`src/rtl/src_poly_linear_mc.sv`:
```
// -----------------------------------------------------------------------------
// src_poly_linear_mc
//   Multi-channel sample-rate converter. Input frames are buffered in a
//   show-ahead FIFO. A small FSM keeps the two most recent frames (x0, x1) and
//   emits x0 + (x1 - x0) * frac for every output frame. frac advances by a
//   programmable Q4.PHASE_W step (Fin/Fout) at each output handshake. The
//   integer carry of that step tells how many input frames to skip. A latched
//   bypass mode forwards the input stream combinationally.
//
// Ports
//   clk, rst        clock, asynchronous active-high reset
//   enable          0 = flush and idle; the 0->1 edge latches bypass
//   bypass          pass-through select (taken on the enable rise)
//   ratio           unsigned Q4.PHASE_W step, sampled at each output handshake
//   s_valid/s_ready/s_data   input frame stream (channel 0 in the LSBs)
//   m_valid/m_ready/m_data   output frame stream
//   fifo_level      input FIFO occupancy
//   starve          ADVANCE is waiting on an empty FIFO
// -----------------------------------------------------------------------------
module src_poly_linear_mc #(
  parameter int unsigned CH         = 2,
  parameter int unsigned DW         = 24,
  parameter int unsigned FIFO_DEPTH = 16,
  parameter int unsigned PHASE_W    = 16
) (
  input  logic                          clk,
  input  logic                          rst,
  input  logic                          enable,
  input  logic                          bypass,
  input  logic [PHASE_W+3:0]            ratio,
  input  logic                          s_valid,
  output logic                          s_ready,
  input  logic [CH*DW-1:0]              s_data,
  output logic                          m_valid,
  input  logic                          m_ready,
  output logic [CH*DW-1:0]              m_data,
  output logic [$clog2(FIFO_DEPTH):0]   fifo_level,
  output logic                          starve
);

  localparam int unsigned AW = $clog2(FIFO_DEPTH);
  localparam int unsigned FW = CH * DW;
  localparam int unsigned PW = DW + PHASE_W + 2;

  typedef enum logic [2:0] {
    IDLE,
    PRIME0,
    PRIME1,
    CALC,
    OUT,
    ADVANCE
  } state_t;

  state_t               state_q;
  logic                 en_q;
  logic                 bypass_q;
  logic [FW-1:0]        x0_q;
  logic [FW-1:0]        x1_q;
  logic [FW-1:0]        m_data_q;
  logic [PHASE_W-1:0]   frac_q;
  logic [3:0]           skip_q;

  logic [FW-1:0]        mem_q [FIFO_DEPTH];
  logic [AW-1:0]        wr_ptr_q;
  logic [AW-1:0]        rd_ptr_q;
  logic [AW:0]          count_q;

  logic                 byp_eff;
  logic                 byp_mode;
  logic                 src_en;
  logic                 fifo_full;
  logic                 fifo_empty;
  logic                 src_ready;
  logic                 push;
  logic                 pop;
  logic [FW-1:0]        head;
  logic [FW-1:0]        y;

  logic [PHASE_W+3:0]   ratio_eff;
  logic [PHASE_W+3:0]   acc;
  logic [PHASE_W-1:0]   frac_d;
  logic [3:0]           skip_d;

  // On the enable rising edge the latch has not been loaded yet, so the live
  // bypass input is used for that first cycle; afterwards the latched copy.
  assign byp_eff  = en_q ? bypass_q : bypass;
  assign byp_mode = enable & byp_eff;
  assign src_en   = enable & ~byp_eff;

  // ---------------------------------------------------------------------------
  // Input FIFO (show-ahead: head is the entry at rd_ptr)
  // ---------------------------------------------------------------------------
  assign fifo_full  = (count_q == (AW+1)'(FIFO_DEPTH));
  assign fifo_empty = (count_q == '0);
  assign head       = mem_q[rd_ptr_q];
  assign src_ready  = src_en & ~fifo_full;
  assign push       = s_valid & src_ready;
  assign pop        = src_en & ~fifo_empty &
                      ((state_q == PRIME0) || (state_q == PRIME1) ||
                       (state_q == ADVANCE));

  always_ff @(posedge clk) begin
    if (push) begin
      mem_q[wr_ptr_q] <= s_data;
    end
  end

  always_ff @(posedge clk or posedge rst) begin
    if (rst) begin
      wr_ptr_q <= '0;
      rd_ptr_q <= '0;
      count_q  <= '0;
    end else if (!enable) begin
      wr_ptr_q <= '0;
      rd_ptr_q <= '0;
      count_q  <= '0;
    end else begin
      if (push) begin
        wr_ptr_q <= wr_ptr_q + AW'(1);
      end
      if (pop) begin
        rd_ptr_q <= rd_ptr_q + AW'(1);
      end
      count_q <= count_q + {{AW{1'b0}}, push} - {{AW{1'b0}}, pop};
    end
  end

  // ---------------------------------------------------------------------------
  // Enable edge detect and bypass latch
  // ---------------------------------------------------------------------------
  always_ff @(posedge clk or posedge rst) begin
    if (rst) begin
      en_q     <= 1'b0;
      bypass_q <= 1'b0;
    end else begin
      en_q <= enable;
      if (!enable) begin
        bypass_q <= 1'b0;
      end else if (!en_q) begin
        bypass_q <= bypass;
      end
    end
  end

  // ---------------------------------------------------------------------------
  // Interpolator, all channels in parallel.
  // p = (x1 - x0) * frac is exact in PW bits; taking bits [PW-1:PHASE_W] is an
  // arithmetic shift, i.e. floor. The sum stays between x0 and x1, so the low
  // DW bits are the exact result.
  // ---------------------------------------------------------------------------
  for (genvar c = 0; c < CH; c++) begin : g_ch
    logic [DW-1:0]        a0;
    logic [DW-1:0]        a1;
    logic signed [DW:0]   d;
    logic signed [PW-1:0] d_x;
    logic signed [PW-1:0] f_x;
    logic signed [PW-1:0] p;
    logic [DW+1:0]        q_s;
    logic [DW+1:0]        sum;
    logic                 unused_bits;

    assign a0          = x0_q[c*DW +: DW];
    assign a1          = x1_q[c*DW +: DW];
    assign d           = $signed({a1[DW-1], a1}) - $signed({a0[DW-1], a0});
    assign d_x         = {{(PHASE_W+1){d[DW]}}, d};
    assign f_x         = {{(DW+2){1'b0}}, frac_q};
    assign p           = d_x * f_x;
    assign q_s         = p[PW-1:PHASE_W];
    assign sum         = {{2{a0[DW-1]}}, a0} + q_s;
    assign y[c*DW +: DW] = sum[DW-1:0];
    assign unused_bits = ^{p[PHASE_W-1:0], sum[DW+1:DW]};
  end

  // ---------------------------------------------------------------------------
  // Phase accumulator: a zero ratio is promoted to one LSB so the phase always
  // moves forward.
  // ---------------------------------------------------------------------------
  assign ratio_eff = (ratio == '0) ? {{(PHASE_W+3){1'b0}}, 1'b1} : ratio;
  assign acc       = {4'b0000, frac_q} + ratio_eff;
  assign frac_d    = acc[PHASE_W-1:0];
  assign skip_d    = acc[PHASE_W+3:PHASE_W];

  // ---------------------------------------------------------------------------
  // Control FSM
  // ---------------------------------------------------------------------------
  always_ff @(posedge clk or posedge rst) begin
    if (rst) begin
      state_q  <= IDLE;
      x0_q     <= '0;
      x1_q     <= '0;
      m_data_q <= '0;
      frac_q   <= '0;
      skip_q   <= '0;
    end else if (!enable) begin
      state_q  <= IDLE;
      x0_q     <= '0;
      x1_q     <= '0;
      m_data_q <= '0;
      frac_q   <= '0;
      skip_q   <= '0;
    end else begin
      case (state_q)
        IDLE: begin
          if (!byp_eff) begin
            state_q <= PRIME0;
          end
        end
        PRIME0: begin
          if (!fifo_empty) begin
            x1_q    <= head;
            state_q <= PRIME1;
          end
        end
        PRIME1: begin
          if (!fifo_empty) begin
            x0_q    <= x1_q;
            x1_q    <= head;
            frac_q  <= '0;
            state_q <= CALC;
          end
        end
        CALC: begin
          m_data_q <= y;
          state_q  <= OUT;
        end
        OUT: begin
          if (m_ready) begin
            frac_q  <= frac_d;
            skip_q  <= skip_d;
            state_q <= (skip_d == 4'd0) ? CALC : ADVANCE;
          end
        end
        ADVANCE: begin
          if (!fifo_empty) begin
            x0_q   <= x1_q;
            x1_q   <= head;
            skip_q <= skip_q - 4'd1;
            if (skip_q == 4'd1) begin
              state_q <= CALC;
            end
          end
        end
        default: state_q <= IDLE;
      endcase
    end
  end

  // ---------------------------------------------------------------------------
  // Outputs
  // ---------------------------------------------------------------------------
  assign s_ready    = byp_mode ? m_ready : src_ready;
  assign m_valid    = byp_mode ? s_valid : (enable & (state_q == OUT));
  assign m_data     = byp_mode ? s_data : m_data_q;
  assign fifo_level = count_q;
  assign starve     = enable & (state_q == ADVANCE) & fifo_empty;

endmodule
```
`config.mk`:
```
export PLATFORM = ihp-sg13g2
export DESIGN_NAME = src_poly_linear_mc
export DESIGN_NICKNAME = d
export VERILOG_FILES = /design/src/rtl/src_poly_linear_mc.sv
export SDC_FILE = /design/constraint.sdc
export NUM_CORES = 2
export LEC_CHECK = 0
export ABC_AREA = 1
export BUFFER_PORTS_ARGS = -buffer_cell sg13g2_buf_2
export CAP_MARGIN = 20
export CORE_MARGIN = 35
export CORE_UTILIZATION = 55
export DETAILED_ROUTE_END_ITERATION = 7
export PLACE_DENSITY = 0.74
export SYNTH_ARGS = -nofsm -noshare
export SYNTH_HDL_FRONTEND = slang
export SYNTH_SLANG_ARGS = --single-unit
```
`constraint.sdc`:
```
create_clock -name clk -period 10.3 [get_ports clk]
set_input_delay 1.545 -clock clk [delete_from_list [all_inputs] [get_ports clk]]
set_output_delay 1.545 -clock clk [all_outputs]
set_load 0.01 [all_outputs]
```
==> reports/metrics.cfg <==
[run_status]
outcome = finished with violations
violations = fanout limit

[drt]
drt-total-wl_um = 363000
drc_errors = 0
wl_metal2_um = 175000
wl_per_cell_um = 27.2
num_vias = 82600
dr.first_iter.drc_count = 5253
firstDrtPassIters = 7
wl_metal3_um = 156000
vias_per_cell = 6.19
final_antenna_net_count = 0
wl_metal4_um = 31600

[placement]
place_ws_ns = 3.16
place.gp.congestion = 0.537
io_buffers = 129
dp_hpwl_um = 297000

[cts]
cts_sinks = 950
cts-resized-gates = 0
clk_path_buf_depth = 4
cts_max_level = 5
cts_buffers = 168
cts_tree = done
clk_pin_slew_ns = 0.03
cts_setup_buffers = 0
postCtsHoldBufs = 0
clk_latency_ns = 0.43
clockRootBuffer = buf_16

[timing]
rsz0062_at_grt = false
finalSetupViolCount = 0
setup_ws_ns = 3.05
min_period_ns = 7.25
worst_slew_pin_slew_ns = 0.753
post-route-period-util = 0.704
drv_fanout = 1
tns_ns = 0
drv_slew = 0
hold_viol = 0
fmax_mhz = 138
skew_ns = 0.0259
relSlewSlack = 0.700

[grt]
first_global_vias = 78200
antenna_found_initial = 0
grt_pass1_wl_um = 544000
overflow = 0
grt_max_degree = 17
grt.total_usage = 0.128

[yosys]
avgSynthCellArea_um2 = 12.2
synth_area_mm2 = 0.150
synth_seq_cells = 950
synth_top_cell_by_area = dfrbpq_1
yosys_warnings = 1
synth_cells = 12300
synth_sequential_area_ratio = 0.311
synth_area_leaders = dfrbpq_1 (31%), nand2_1 (11%), o21ai_1 (8.3%)
yosysTopAreaCellShare = 0.311
synth_cell_types = 38

[worst_hold_path]
hold_class = register to register

[pwr]
power-per-cell-area_mw_per_mm2 = 110
ir_drop_uv = 9230
p_leak_nw = 7470

[worst_setup_path]
path_common_cell = nand2_2
path_class = register to register
cp_max_fo = 8
rrSetupSlack_ns = 3.05
cp_slowest_cell = o21ai_1
endpoint_kind = register
critPathLaunchType = register
crit_arrival_ns = 7.55
crit_required_ns = 10.60
max_stage_delay_ns = 0.30

[layout]
layout_common_cells = nand2_1 (2,277), o21ai_1 (1,371), inv_1 (1,041)
mostFrequentLayoutCell = nand2_1
nets = 13400
synthToLayoutAreaGrowth_pct = 8.27
antennaDiodeCount = 0
drive_above_1_share = 0.0595

[floorplanning]
num_io_pins = 130
die_area_mm2 = 0.351
chipHeight_um = 592
die_width_um = 592
initial_core_util = 0.555
taps = 0
core_area_mm2 = 0.270
rows = 137

[flow_run]
max_cap_viol_count = 0

## worst paths after layout
kind                                   start      endpoint  depth (start not counted)
max in group asynchronous                rst      x1_q[12]                          7
worst max register to register       x1_q[0]  m_data_q[23]                         61
worst min register to register  mem_q[9][33]  mem_q[9][33]                          2
min in group asynchronous                rst  m_data_q[39]                          2
worst min-delay path            mem_q[9][33]  mem_q[9][33]                          2
worst max-delay path                 x1_q[0]  m_data_q[23]                         61
## registers in the layout (all words and copies together), names as in the netlist
| signal | cells |
|---|---|
| rd_ptr_q | 4 |
| fifo_level | 5 |
| x1_q | 48 |
| skip_q | 4 |
| bypass_q | 1 |
| state_q | 3 |
| frac_q | 16 |
| m_data_q | 48 |
| mem_q | 768 |
| wr_ptr_q | 4 |
| x0_q | 48 |
| en_q | 1 |
## cell families after synthesis
family                    after synthesis  synth area share
AOI/OAI and AO/OA                    2360             0.151
xor gates and xnor gates             1309             0.127
buffers and inverters                2011            0.0984
DFF                                   950             0.311
muxes                                  17           0.00206
other                                   1         0.0000484
and+or+nand+nor                      5677             0.311
## synth_stat cells (all sizes together)
library cell and instances:
nor2b 180, a21o 264, tiehi 1, nand4 31, and3 5, nor2 1052, nand3b 42, nand2b 514
inv 1096, nand2 2598, or2 16, nand3 938, buf 915, o21ai 1371, mux2 17, a22oi 59
a221oi 13, nor4 5, xnor2 670, a21oi 653, and2 229, dfrbpq 950, xor2 639, nor3 67
## power breakdown
part / internal (W) / switching, W
logic: 0.00232 / 0.00618
clock network: 0.00250 / 0.00120
registers: 0.00542 / 0.000162
total: 0.0102 / 0.00755
## per-layer routing
metal	up-vias	share of wire	global-route usage
Metal5	-	0.00060	0
Metal4	39	0.087	0.0148
Metal3	3582	0.43	0.202
Metal2	37900	0.48	0.305
Metal1	41100	-	-
## area by class of cell
class                   instances  area (um^2)
fillers                     15000       108000
repair buffers                988         7400
multi-input cells            9363        88600
flip-flops and latches        950        46500
inverters                    1096         6130
tie cells                     768         5570
clock inverters                 1         7.26
clock buffers                 177         8030
## through the flow
step / cells / hold slack [ns] / area (um^2) / util / power [W]
2_1_floorplan: 13100 / 0.266 / 155000 / - / 0.0127
3_3_place_gp: 13200 / 0.275 / 154000 / 0.571 / 0.0137
3_5_place_dp: 13200 / 0.279 / 154000 / 0.571 / 0.0139
4_1_cts: 13300 / 0.279 / 162000 / 0.601 / 0.0176
5_1_grt: 13300 / 0.297 / 162000 / 0.601 / 0.0187
6_report: 13300 / 0.284 / 162000 / 0.601 / 0.0178
## critical path: cells and delay by family (launching register included)
family | cells | cell delay (ns)
AO/OA/AOI/OAI | 5 | 0.85
XOR/XNOR | 4 | 0.80
AND/OR/NAND/NOR | 49 | 4.62
buffers and inverters | 3 | 0.62
flip-flops | 1 | 0.23
(Power assumes the default switching activity.)
